## config.mk

```make
export PLATFORM = asap7
export DESIGN_NAME = bf16_unpack_norm
export DESIGN_NICKNAME = d
export VERILOG_FILES = /design/src/rtl/bf16_unpack_norm.sv
export SDC_FILE = /design/constraint.sdc
export NUM_CORES = 1
export LEC_CHECK = 0
export ABC_AREA = 1
export ABC_CLOCK_PERIOD_IN_PS = 140
export BUFFER_PORTS_ARGS = -buffer_cell BUFx3_ASAP7_75t_R
export CAP_MARGIN = 10
export CORE_MARGIN = 2
export CORE_UTILIZATION = 48
export CORNER = BC
export CTS_BUF_LIST = BUFx8_ASAP7_75t_R
export CTS_CLUSTER_SIZE = 40
export DETAILED_ROUTE_END_ITERATION = 10
export PLACE_DENSITY = 0.87
export RECOVER_POWER = 100
export SYNTH_ARGS = -nofsm -noshare
export SYNTH_HDL_FRONTEND = slang
export SYNTH_SLANG_ARGS = --single-unit
```

## constraint.sdc

```tcl
# times in ps, capacitances in fF
create_clock -name clk -period 140 [get_ports clk]
set_clock_uncertainty 10 [all_clocks]
set_input_delay 28 -clock clk [delete_from_list [all_inputs] [get_ports clk]]
set_output_delay 28 -clock clk [all_outputs]
set_load 0.5 [all_outputs]
```

## src/rtl/bf16_unpack_norm.sv

```systemverilog
// bfloat16 unpack/classify stage: valid/ready in, normalized significand + signed exponent out.
// Optional macro BF16_SUBNORM_EN enables iterative subnormal normalization (otherwise subnormals flush to ZERO).
//
// state  | meaning
// IDLE   | ready for a new word (in_ready = 1)
// NORM   | shifting a subnormal significand left one bit per cycle
// HOLD   | result presented (out_valid = 1) until out_ready
module bf16_unpack_norm #(
  parameter int BIAS  = 127,
  parameter int EXP_W = 9
) (
  input  logic             clk,
  input  logic             rst,
  input  logic             in_valid,
  output logic             in_ready,
  input  logic [15:0]      in_data,
  output logic             out_valid,
  input  logic             out_ready,
  output logic [7:0]       out_mant,
  output logic [EXP_W-1:0] out_exp,
  output logic [2:0]       out_class
);

  typedef enum logic [1:0] {S_IDLE, S_NORM, S_HOLD} state_t;

  localparam logic [2:0] C_NORMAL = 3'd0;
  localparam logic [2:0] C_ZERO   = 3'd1;
  localparam logic [2:0] C_INF    = 3'd2;
  localparam logic [2:0] C_NAN    = 3'd3;
  localparam logic [2:0] C_NEG    = 3'd4;

  localparam logic [EXP_W-1:0] BIAS_E = EXP_W'(BIAS);
  localparam logic [EXP_W-1:0] ONE_E  = EXP_W'(1);

  state_t           r_state;
  state_t           w_state_nxt;
  logic [7:0]       r_mant;
  logic [EXP_W-1:0] r_exp;
  logic [2:0]       r_class;

  logic             w_sign;
  logic [7:0]       w_exp_f;
  logic [6:0]       w_frac;
  logic [2:0]       w_class;
  logic [7:0]       w_mant;
  logic [EXP_W-1:0] w_exp;
`ifdef BF16_SUBNORM_EN
  logic             w_to_norm;
`endif

  assign w_sign  = in_data[15];
  assign w_exp_f = in_data[14:7];
  assign w_frac  = in_data[6:0];

  // Classification priority: NaN, zero (incl. -0), negative, inf, subnormal, normal.
  always_comb begin
    w_class = C_NORMAL;
    w_mant  = {1'b1, w_frac};
    w_exp   = EXP_W'({1'b0, w_exp_f}) - BIAS_E;
`ifdef BF16_SUBNORM_EN
    w_to_norm = 1'b0;
`endif
    if (w_exp_f == 8'hFF && w_frac != 7'd0) begin
      w_class = C_NAN;
      w_mant  = 8'h00;
      w_exp   = '0;
    end else if (w_exp_f == 8'h00 && w_frac == 7'd0) begin
      w_class = C_ZERO;
      w_mant  = 8'h00;
      w_exp   = '0;
    end else if (w_sign) begin
      w_class = C_NEG;
      w_mant  = 8'h00;
      w_exp   = '0;
    end else if (w_exp_f == 8'hFF) begin
      w_class = C_INF;
      w_mant  = 8'h00;
      w_exp   = '0;
    end else if (w_exp_f == 8'h00) begin
`ifdef BF16_SUBNORM_EN
      w_class   = C_NORMAL;
      w_mant    = {1'b0, w_frac};
      w_exp     = ONE_E - BIAS_E;
      w_to_norm = 1'b1;
`else
      w_class = C_ZERO;
      w_mant  = 8'h00;
      w_exp   = '0;
`endif
    end
  end

  always_ff @(posedge clk or posedge rst) begin
    if (rst) r_state <= S_IDLE;
    else     r_state <= w_state_nxt;
  end

  always_comb begin
    w_state_nxt = r_state;
    case (r_state)
      S_IDLE: begin
        if (in_valid) begin
`ifdef BF16_SUBNORM_EN
          w_state_nxt = w_to_norm ? S_NORM : S_HOLD;
`else
          w_state_nxt = S_HOLD;
`endif
        end
      end
      S_NORM: begin
`ifdef BF16_SUBNORM_EN
        // bit 6 becomes bit 7 on this shift, so leave now
        if (r_mant[6]) w_state_nxt = S_HOLD;
`else
        w_state_nxt = S_IDLE;
`endif
      end
      S_HOLD: begin
        if (out_ready) w_state_nxt = S_IDLE;
      end
      default: w_state_nxt = S_IDLE;
    endcase
  end

  always_ff @(posedge clk or posedge rst) begin
    if (rst) begin
      r_mant  <= 8'h00;
      r_exp   <= '0;
      r_class <= C_NORMAL;
    end else begin
      case (r_state)
        S_IDLE: begin
          if (in_valid) begin
            r_mant  <= w_mant;
            r_exp   <= w_exp;
            r_class <= w_class;
          end
        end
`ifdef BF16_SUBNORM_EN
        S_NORM: begin
          r_mant <= r_mant << 1;
          r_exp  <= r_exp - ONE_E;
        end
`endif
        default: ;
      endcase
    end
  end

  assign in_ready  = (r_state == S_IDLE);
  assign out_valid = (r_state == S_HOLD);
  assign out_mant  = r_mant;
  assign out_exp   = r_exp;
  assign out_class = r_class;

endmodule

```

# Word level (Yosys, flattened, before mapping)
# Index checks and enable logic that the tools add are counted.
# W data, S select, Z words.
[totals]
input_bits = 20
output_inout_bits = 22
register_bits = 22
[op_classes]
n_eq_ne = 4
reduce_logical = 8
add_sub_neg = 1
n_mux = 18
[ops]
columns = ["op", "n"]
rows = [
  ["$mux W9", 5],
  ["$mux W8", 5],
  ["$mux W3", 3],
  ["$sub A8 B7 Y9 const B", 1],
  ["$eq A8 B8 Y1 const B", 1],
  ["$logic_not A8 Y1", 1],
  ["$logic_not A7 Y1", 1],
  ["$reduce_bool A7 Y1", 1],
  ["$mux W2", 3],
  ["$pmux W2 S2", 1],
  ["$reduce_and A2 Y1", 2],
  ["$eq A2 B2 Y1 const B", 1],
  ["$logic_and A1 B1 Y1", 2],
  ["$logic_not A2 Y1", 1],
  ["$ne A2 B1 Y1 const B", 1],
  ["$ne A2 B2 Y1 const B", 1],
  ["$mux W1", 1],
]

# Longest topological paths before layout
# Gate-level depths: netlist (run 1).
[depth]
word_depth = 6
depth_mapped = 7
depth_no_buf = 7

# Worst setup path before layout (run 1)
# OpenSTA, ideal clock, no wires.
[synth_timing]
kind = "register -> register"
start = "register r_state[1]"
end = "register r_exp[4] (netlist: out_exp[4])"
path_stages_with_launch = 5
arrival_time_ps = 129.3
path_buffers = 2
period_less_slack_ps = 154.9
path_slack_ps = -14.9
path_cell_list = "DFFASRHQNx1 > AND2x2 > BUFx4f > BUFx3 > OAI22x1"
[synth_via]
elab_chain_len = 2
[synth_lines]
columns = ["item", "line_no", "rtl"]
rows = [
  ["start, declared", "35", "state_t r_state;"],
  ["start signal, assigned", "95", "else r_state <= w_state_nxt;"],
  ["$logic_not A2 Y1", "131", "case (r_state)"],
  ["$reduce_and A2 Y1 (no line)", "--", ""],
  ["end signal, assigned", "135", "r_exp <= w_exp;"],
  ["end, declared", "38", "logic [EXP_W-1:0] r_exp;"],
]
# Every way passes these cells.
# A chain may end at the register's enable or synchronous reset.

# Final worst setup path (run 1)
[layout_timing]
start = "register r_state[1]"
end = "output port out_valid"
[layout_via]
elab_chain_len = 1
[layout_lines]
columns = ["item", "line_no", "rtl"]
rows = [
  ["$eq A2 B2 Y1", "151", "assign out_valid = (r_state == S_HOLD);"],
  ["end, declared", "17", "output logic out_valid,"],
]
# Every way passes these cells.

==> metrics.txt, run 1 <==
Slew Viols, Final 0; delay-heaviest family, CP flip-flops; drt wl/cell 1.53 µm; Hold Crit Class input pin to flip-flop; final critical-path required period 157 ps; fin crit share 1.12; RSZ-0062 raised after global routing true; Hold Path End r_state[1]; sw frac 0.295; Total GRT Usage 0.0511; Hold Violations, Final 0; global-route wire length before repair 657 µm; Port Buffers 41; P_int 502 µW; Tot Pwr 712 µW; final setup margin -16.9 ps; Util after Layout 0.830; critical-path cell list BUFx3 > INVx2 > BUFx3; static leakage 0.0153 µW; critical path startpoint category flip-flop; routability cong. 0.488; Arrival @ worst endpoint 119 ps; Critical R2R Capture out_exp[7]; number of distinct library cells after synthesis 22; Non-Filler Instances 277; clock tree buffer depth 2; sequential power share 0.329; antenna-violating nets left 0; share of cells above drive strength 1 0.489; switching power 210 µW; failing checks negative setup slack; YS warnings 1; Seq/Total Area, Yosys 0.440; R2R Path Start r_state[1]; top cells by count, synth INVx1 (35), DFFASRHQNx1 (20), NAND2x1 (13), OAI22x1 (13), NOR2x1 (10); nature of the critical path endpoint output pin; Hold Crit Start out_ready; Worst R2R Path Depth 6; Clock Power Share 0.280; TritonCTS clock tree built; Combinational Power Share 0.391; largest net degree at the start of global routing 21; CTS Buf Count 3; H-tree Lvls 1; Synth area leaders DFFASRHQNx1 (44%), OAI22x1 (11%), INVx1 (8.9%), NAND2x1 (6.6%), NOR2x1 (5.1%); Row Count 21; Synth area leader DFFASRHQNx1; Total Wirelength 424 µm; internal reg-to-reg setup slack -8 ps; # DRC 0; DP Wirelength 343 µm; post-placement cell count 250; die area 99.8 µm²; endpoints failing setup 14; Final #Nets 256; Max FO, Critical Path 3; Ports 42; DR vias 1428; drt via density 5.16; PD cells 25700 nW/µm²; max-cap violations 0; area share of the largest cell type after synthesis 0.440; Worst Tran Pin Value 67.0 ps; Die Ht 9.99 µm; Slowest cell on crit path DFFASRHQNx1; Detailed Routing Iterations Pass 1 2; Gate Count Post-Synth 125; clk root buf BUFx8; Starting Density 0.516; gr ovfl total 0; Clock Pin Slew Worst Setup and Hold Paths 11 ps; Die W 9.99 µm; number of global-route vias before repair 1398; Antenna diodes 0; initial drt markers 27; crit-path most repeated cell BUFx3; Seq cells post-synth 20; status finished, violations left; FFs w/ async S/R, synth 1.00; Cell Area, Synth 17.2 µm²; Fmax 6370 MHz; worst vdd ir 0.0158 V; CORE AREA 33.4 µm²; Avg Synthesized Cell Area 0.138 µm²; critical path depth 3; Slew headroom 0.791; Clk Latency, worst-skew pair 33 ps; Hold Crit Depth 3; Top FF cell, synth DFFASRHQNx1; worst path required time 102 ps; most common cell in the netlist INVx1; slowest cell delay on critical path 48 ps; kind of critical path flip-flop to output pin; Sink Count 20; Area Growth Syn to Fin 60.7%; Buf/Inv on CP 3; Hold Worst Slack 0.606 ps
==> placed cells by master (no fill, tap or decap), types with 3 or more instances in the layout <==
cell	Yosys	final
NAND2x2	4	6
OAI21x1	3	3
BUFx8	0	4
TIEHIx1	1	20
BUFx3	1	78
NOR2x1	10	10
DFFASRHQNx1	20	20
AOI21x1	3	3
NOR2x2	6	6
BUFx2	1	9
OAI22x1	13	13
INVx1	35	34
INVx2	2	3
NAND2x1	13	12
AO32x1	3	3
==> timing repair <==
action / 4_1_cts / 5_1_grt
setup buffers: 2 / 13
hold buffers: 7 / 0
endpoints found under the hold margin: 7 / 0
pin swaps: 1 / 4
setup endpoints to repair: 20 / 31
gates cloned: 1 / 0
resized for setup: 2 / 2
==> worst register-to-register path: stages, from the launching register on <==
cell and delay, ps:
DFFASRHQNx1 48, AND3x4 26, INVx5 6, NOR2x2 13, BUFx6f 16, NAND2x2 6
OAI22x1 9
==> stage by stage <==
stage               worst slack (ps)  TNS (ps)  area, µm²
detailed placement             -10.5      -116       25.0
finish                         -16.9     -69.6       27.7
global placement               -6.48     -69.4       25.0
CTS                            -17.3     -64.4       26.5
floorplan                      -9.17      -103       18.3
global route                   -19.1      -115       27.7
==> sequential cells by signal, summed over array words and instances (netlist names) <==
signal and count:
r_state 1, out_exp 8, out_mant 8, out_class 3
==> power groups by stage <==
stage          registers (µW)  clock network (µW)  logic (µW)
2_1_floorplan             240                   0         118
3_3_place_gp              242                   0         228
3_5_place_dp              242                   0         231
4_1_cts                   238                 200         244
5_1_grt                   236                 207         292
6_report                  234                 199         278
==> routing by layer <==
metal / global-route usage / routed length, µm
M5: 0.0186 / 18
M2: 0.0961 / 140
M6: 0 / 0
M7: 0 / 0
M3: 0.107 / 218
M4: 0.0265 / 47
==> area by class of cell <==
| type | count | area, µm² |
|---|---|---|
| clock buffers | 4 | 0.700 |
| well taps | 42 | 1.22 |
| multi-input cells | 64 | 7.79 |
| inverters | 38 | 1.76 |
| tie cells | 20 | 0.875 |
| repair buffers | 89 | 7.77 |
| fillers | 159 | 5.67 |
| flip-flops and latches | 20 | 7.58 |
==> worst max-delay path by stage <==
| stage | from | end | slack, ps |
|---|---|---|---|
| final | r_state[1] | out_valid | -17 |
| after global routing | r_state[1] | out_valid | -19 |
| after global placement | in_data[7] | out_mant[3] | -6 |
| after CTS | r_state[1] | out_valid | -17 |
| after floorplan | r_state[1] | out_exp[0] | -9 |
| after detailed placement | in_data[7] | out_mant[4] | -11 |
==> kinds of logic after synthesis <==
group / count (synthesis) / share of synthesized area
xor gates and xnor gates: 2 / 0.0186
AOI/OAI and AO/OA: 24 / 0.181
and+or+nand+nor: 37 / 0.240
buffers and inverters: 41 / 0.118
DFF: 20 / 0.440
other: 1 / 0.00254
Note: power is estimated with default switching activity, not from simulation.
==> run 2, diff against run 1 <==
--- a/config.mk
+++ b/config.mk
@@ -6,7 +6,6 @@
 export NUM_CORES = 1
 export LEC_CHECK = 0
 export ABC_AREA = 1
-export ABC_CLOCK_PERIOD_IN_PS = 140
 export BUFFER_PORTS_ARGS = -buffer_cell BUFx3_ASAP7_75t_R
 export CAP_MARGIN = 10
 export CORE_MARGIN = 2
@@ -15,6 +14,7 @@
 export CTS_BUF_LIST = BUFx8_ASAP7_75t_R
 export CTS_CLUSTER_SIZE = 40
 export DETAILED_ROUTE_END_ITERATION = 10
+export GPL_TIMING_DRIVEN = 0
 export PLACE_DENSITY = 0.87
 export RECOVER_POWER = 100
 export SYNTH_ARGS = -nofsm -noshare
==> run 2 against run 1 <==
The flow still finishes with violations (negative setup slack). Total power is 1.3% higher. Worst setup slack better by 4.4 ps. Wire length is 1.2% higher. Cell area is 1.9% lower. Die area stayed put.
==> metrics.txt, run 2 (synthesized netlist as in run 1, its figures left out) <==
gr ovfl total 0; clk root buf BUFx8; Antenna diodes 0; Row Count 21; Die W 9.99 µm; H-tree Lvls 1; sequential power share 0.327; Arrival @ worst endpoint 115 ps; Hold Crit Class input pin to flip-flop; Port Buffers 41; slowest cell delay on critical path 44 ps; commonest non-fill, non-tap cells in the layout BUFx3 (61), INVx1 (33), DFFASRHQNx1 (20), TIEHIx1 (20); fin area 27.2 µm²; DR vias 1420; Starting Density 0.516; Die Ht 9.99 µm; final critical-path required period 153 ps; P_int 508 µW; Fmax 6560 MHz; initial drt markers 23; die area 99.8 µm²; Worst R2R Path Depth 5; Clk Latency, worst-skew pair 34 ps; Total Wirelength 429 µm; Hold Crit Start in_data[12]; commonest non-fill, non-tap cell in the layout BUFx3; Tot Pwr 721 µW; endpoints failing setup 24; PD cells 26500 nW/µm²; M3 Wirelength 206 µm; max-cap violations 0; Slew Viols, Final 0; largest net degree at the start of global routing 21; CTS Buf Count 3; pre-CTS WS -19.6 ps; Combinational Power Share 0.399; Clock Pin Slew Worst Setup and Hold Paths 12 ps; Sink Count 20; kind of critical path flip-flop to output pin; Worst Tran Pin Value 128 ps; nature of the critical path endpoint output pin; Hold Path End out_exp[6]; # DRC 0; switching power 213 µW; static leakage 0.0147 µW; DP Wirelength 302 µm; status finished, violations left; crit-path most repeated cell BUFx3; placed inst area 23.1 µm²; Max FO, Critical Path 2; CORE AREA 33.4 µm²; R2R Path Start r_state[1]; sw frac 0.295; Final #Nets 246; TritonCTS clock tree built; Area Growth Syn to Fin 57.6%; worst path required time 102 ps; Hold Crit Depth 3; share of cells above drive strength 1 0.476; Hold Violations, Final 0; Hold Worst Slack 1.28 ps; clock tree buffer depth 2; routability cong. 0.492; drt via density 5.32; final setup margin -12.5 ps; wl on M2 151 µm; global-route wire length before repair 669 µm; Total GRT Usage 0.0519; critical-path cell list INVx1 > BUFx3 > BUFx3; Slew headroom 0.601; worst vdd ir 0.0204 V; WL M4 48 µm; fin crit share 1.09; critical path startpoint category flip-flop; RSZ-0062 raised after global routing true; Critical R2R Capture out_mant[4]; number of global-route vias before repair 1332; antenna-violating nets left 0; internal reg-to-reg setup slack -12 ps; Clock Power Share 0.274; Detailed Routing Iterations Pass 1 2; drt wl/cell 1.61 µm; Ports 42; Slowest cell on crit path DFFASRHQNx1; failing checks negative setup slack
[run 2: per-stage QoR]
step / instances / util / setup TNS [ps]
floorplan: 144 / - / -103
global placement: 227 / 0.693 / -231
detailed placement: 227 / 0.693 / -257
CTS: 256 / 0.785 / -145
global route: 267 / 0.814 / -254
finish: 267 / 0.814 / -176
[run 2: power groups by stage]
stage               clock network, µW  registers (µW)  logic [µW]
floorplan                           0             240         118
global placement                    0             242         214
detailed placement                  0             243         216
CTS                               200             238         256
global route                      208             238         301
finish                            198             236         287
[run 2: final cells by class]
class,instances,area (µm²)
Buffer,3,0.496
Timing Repair Buffer,76,6.63
Clock buffer,4,0.700
Sequential cell,20,7.58
Fill cell,148,6.21
Multi-Input combinational cell,64,7.84
Tap cell,42,1.22
Tie cell,20,0.875
Inverter,38,1.81
[run 2: timing repair]
item	CTS	global route
setup buffers	10	11
endpoints found under the hold margin	11	0
pin swaps	11	9
hold buffers	12	0
gates cloned	3	0
endpoints found under the setup margin	27	39
gates resized for setup	9	1
[run 2: how the worst max path moves through the flow]
stage | depth (start not counted) | endpoint | from | slack, ps
after floorplan | 5 | out_exp[0] | r_state[1] | -9
after global placement | 5 | out_mant[4] | r_state[1] | -18
after detailed placement | 5 | out_mant[3] | r_state[1] | -20
after CTS | 3 | out_exp[8] | out_exp[7] | -13
after global routing | 5 | out_class[1] | r_state[1] | -16
final | 3 | out_exp[8] | out_exp[7] | -13
[run 2: layer usage]
metal,share of wire,GRT usage,vias up
M2,0.35,0.103,755
M1,-,-,557
M3,0.48,0.0999,85
M5,0.051,0.0232,0
M4,0.11,0.0281,23
M7,0,0,-
M6,0,0,0
[run 2: worst max-delay path, delay by kind of cell, from the launching register on]
| family | cells | cell delay [ps] |
|---|---|---|
| DFF | 1 | 43 |
| buffers and inverters | 3 | 36 |
==> run 3, diff against run 2 <==
--- a/config.mk
+++ b/config.mk
@@ -5,11 +5,10 @@
 export SDC_FILE = /design/constraint.sdc
 export NUM_CORES = 1
 export LEC_CHECK = 0
-export ABC_AREA = 1
 export BUFFER_PORTS_ARGS = -buffer_cell BUFx3_ASAP7_75t_R
 export CAP_MARGIN = 10
 export CORE_MARGIN = 2
-export CORE_UTILIZATION = 48
+export CORE_UTILIZATION = 47
 export CORNER = BC
 export CTS_BUF_LIST = BUFx8_ASAP7_75t_R
 export CTS_CLUSTER_SIZE = 40
==> run 3 against run 2 <==
The flow still finishes with violations (negative setup slack). Critical path depth rose by 1. Synthesized cell count fell by 22%. Die area fell by 6.6%. Register-to-register slack improved by 2 ps. Hold slack improved by 0.71 ps. Worst setup slack improved by 3.0 ps. Via count fell by 11%. Non-clock buffer count fell by 15. Wire length fell by 11%. Flip-flop and latch count did not move. Core utilization fell by 4.3 points. Sequential share of layout area rose by 4.8 points. Highest routed layer unchanged.
==> metrics.txt, run 3 <==
Max FO, Critical Path 5; Detailed Routing Iterations Pass 1 3; most common cell in the netlist INVx1; routability cong. 0.483; DP Wirelength 279 µm; Avg Synthesized Cell Area 0.153 µm²; share of cells above drive strength 1 0.519; Total Wirelength 383 µm; Worst Setup SP r_state[1]; Die Ht 9.66 µm; Final #Nets 204; commonest non-fill, non-tap cell in the layout BUFx3; RSZ-0062 raised after global routing true; Die W 9.66 µm; Row Count 20; nature of the critical path endpoint flip-flop; setup TNS -106 ps; failing checks negative setup slack; # DRC 0; global-route wire length before repair 571 µm; kind of critical path flip-flop to flip-flop; Slew Viols, Final 0; Util after Layout 0.771; Clock Pin Slew Worst Setup and Hold Paths 12 ps; initial drt markers 26; Antenna diodes 0; R2R Path Start r_state[1]; critical path startpoint category flip-flop; final setup margin -9.56 ps; Hold Crit Start in_data[15]; largest net degree at the start of global routing 21; max-cap violations 0; Port Buffers 41; final critical-path required period 150 ps; static leakage 0.0118 µW; Seq cells post-synth 20; Area Growth Syn to Fin 54.0%; Gate Count Post-Synth 98; worst vdd ir 0.0195 V; CTS Buf Count 3; fin crit share 1.07; delay-heaviest family, CP flip-flops; Sink Count 20; H-tree Lvls 1; die area 93.2 µm²; antenna-violating nets left 0; M3 Wirelength 190 µm; Arrival @ worst endpoint 160 ps; YS warnings 1; endpoints failing setup 20; number of distinct library cells after synthesis 23; CORE AREA 30.0 µm²; FFs w/ async S/R, synth 1.00; area share of the largest cell type after synthesis 0.504; clock tree buffer depth 2; Slew headroom 0.622; slowest cell delay on critical path 52 ps; pre-CTS WS -27.9 ps; Fillers 144; Clk Latency, worst-skew pair 34 ps; Synth area leader DFFASRHQNx1; Top FF cell, synth DFFASRHQNx1; wl on M2 113 µm; critical-path cell list AND2x2 > BUFx6f > OA21x2 > AO32x1; Synth area leaders DFFASRHQNx1 (50%), AO22x2 (7.8%), OAI22x1 (6.8%), INVx1 (6.7%), XNOR2x2 (6.4%); area of the multi-input gates 6.36 µm²; drt via density 5.65; PD cells 28900 nW/µm²; Total GRT Usage 0.0490; TritonCTS clock tree built; Buf/Inv on CP 1; Cell Area, Synth 15.0 µm²; worst path required time 151 ps; number of global-route vias before repair 1171; gr ovfl total 0; Worst Tran Pin Value 121 ps; DR vias 1260; Seq/Total Area, Yosys 0.504; Slowest cell on crit path DFFASRHQNx1; drt wl/cell 1.72 µm; Tot Pwr 669 µW; Fmax 6690 MHz; status finished, violations left; WL M4 37 µm; Hold Violations, Final 0; Starting Density 0.500; commonest non-fill, non-tap cells in the layout BUFx3 (51), INVx1 (22), DFFASRHQNx1 (20), TIEHIx1 (20), BUFx2 (11); top cells by count, synth INVx1 (23), DFFASRHQNx1 (20), AO22x2 (8); register area 7.58 µm²; clk root buf BUFx8; Ports 42; Hold Crit Class input pin to flip-flop
[run 3: cell types whose count changed in the layout (fill, tap and decap cells not counted), moves of 6 or more]
| cell | before | now |
|---|---|---|
| AO22x2 | 0 | 8 |
| BUFx3 | 61 | 51 |
| INVx1 | 33 | 22 |
| NAND2x1 | 12 | 3 |
| NOR2x1 | 9 | 2 |
| NOR2x2 | 7 | 0 |
| OAI22x1 | 13 | 7 |
[run 3: cells by family after synthesis]
family / count (synthesis) / synth area share
flip-flops: 20 / 0.504
XOR/XNOR: 6 / 0.0640
buffers and inverters: 26 / 0.0815
other: 1 / 0.00291
AO/OA/AOI/OAI: 23 / 0.206
AND/OR/NAND/NOR: 22 / 0.142
[run 3: power by group]
group	total (µW)	internal [µW]	leakage, µW	switching (µW)
clock	173	101	0.000506	72.1
sequential	242	222	0.00220	20.2
combinational	254	154	0.00908	99.8
[run 3: worst reg2reg max path: stages, from the launching register on]
cell	delay [ps]
DFFASRHQNx1	52
AND2x2	22
BUFx6f	16
OA21x2	18
AO32x1	18
[run 3: metrics by stage]
step | instance area (µm²) | hold slack, ps | cells
final | 23.2 | 1.99 | 223
after global routing | 23.2 | 1.37 | 223
after CTS | 22.5 | 1.51 | 216
after detailed placement | 20.8 | 28.6 | 198
after global placement | 20.8 | 28.1 | 198
after floorplan | 16.0 | 19.8 | 117
[run 3: cell type report]
class                      count  area share
tap                           40      0.0504
buffer                         2     0.00945
sequential                    20       0.327
multi-input combinational     52       0.275
tie                           20      0.0378
clock buffer                   3      0.0227
inverter                      23      0.0441
clock inverter                 1     0.00315
timing repair buffer          62       0.230
[run 3: repair_timing]
| item | 4_1_cts | 5_1_grt |
|---|---|---|
| gates cloned | 1 | 0 |
| resized for setup | 1 | 2 |
| endpoints found under the hold margin | 8 | 0 |
| setup endpoints to repair | 22 | 28 |
| hold buffers | 9 | 0 |
| pin swaps | 1 | 1 |
| setup buffers | 5 | 7 |
[run 3: per-layer routing]
| metal | GRT usage | up-vias | part of all wire |
|---|---|---|---|
| M1 | - | 478 | - |
| M2 | 0.0881 | 653 | 0.30 |
| M3 | 0.101 | 95 | 0.50 |
| M4 | 0.0156 | 34 | 0.097 |
| M5 | 0.0344 | 0 | 0.11 |
| M6 | 0 | 0 | 0 |
| M7 | 0 | - | 0 |
[run 3: path summary, 6_finish.rpt]
kind                                end  slack [ps]  cells after the start
max                        out_class[2]         -10                      4
min                        out_class[2]           2                      2
max reg2reg                out_class[2]         -10                      4
min reg2reg                  out_exp[4]          29                      1
max in group asynchronous    out_exp[4]          88                      2
min in group asynchronous    out_exp[2]          12                      2
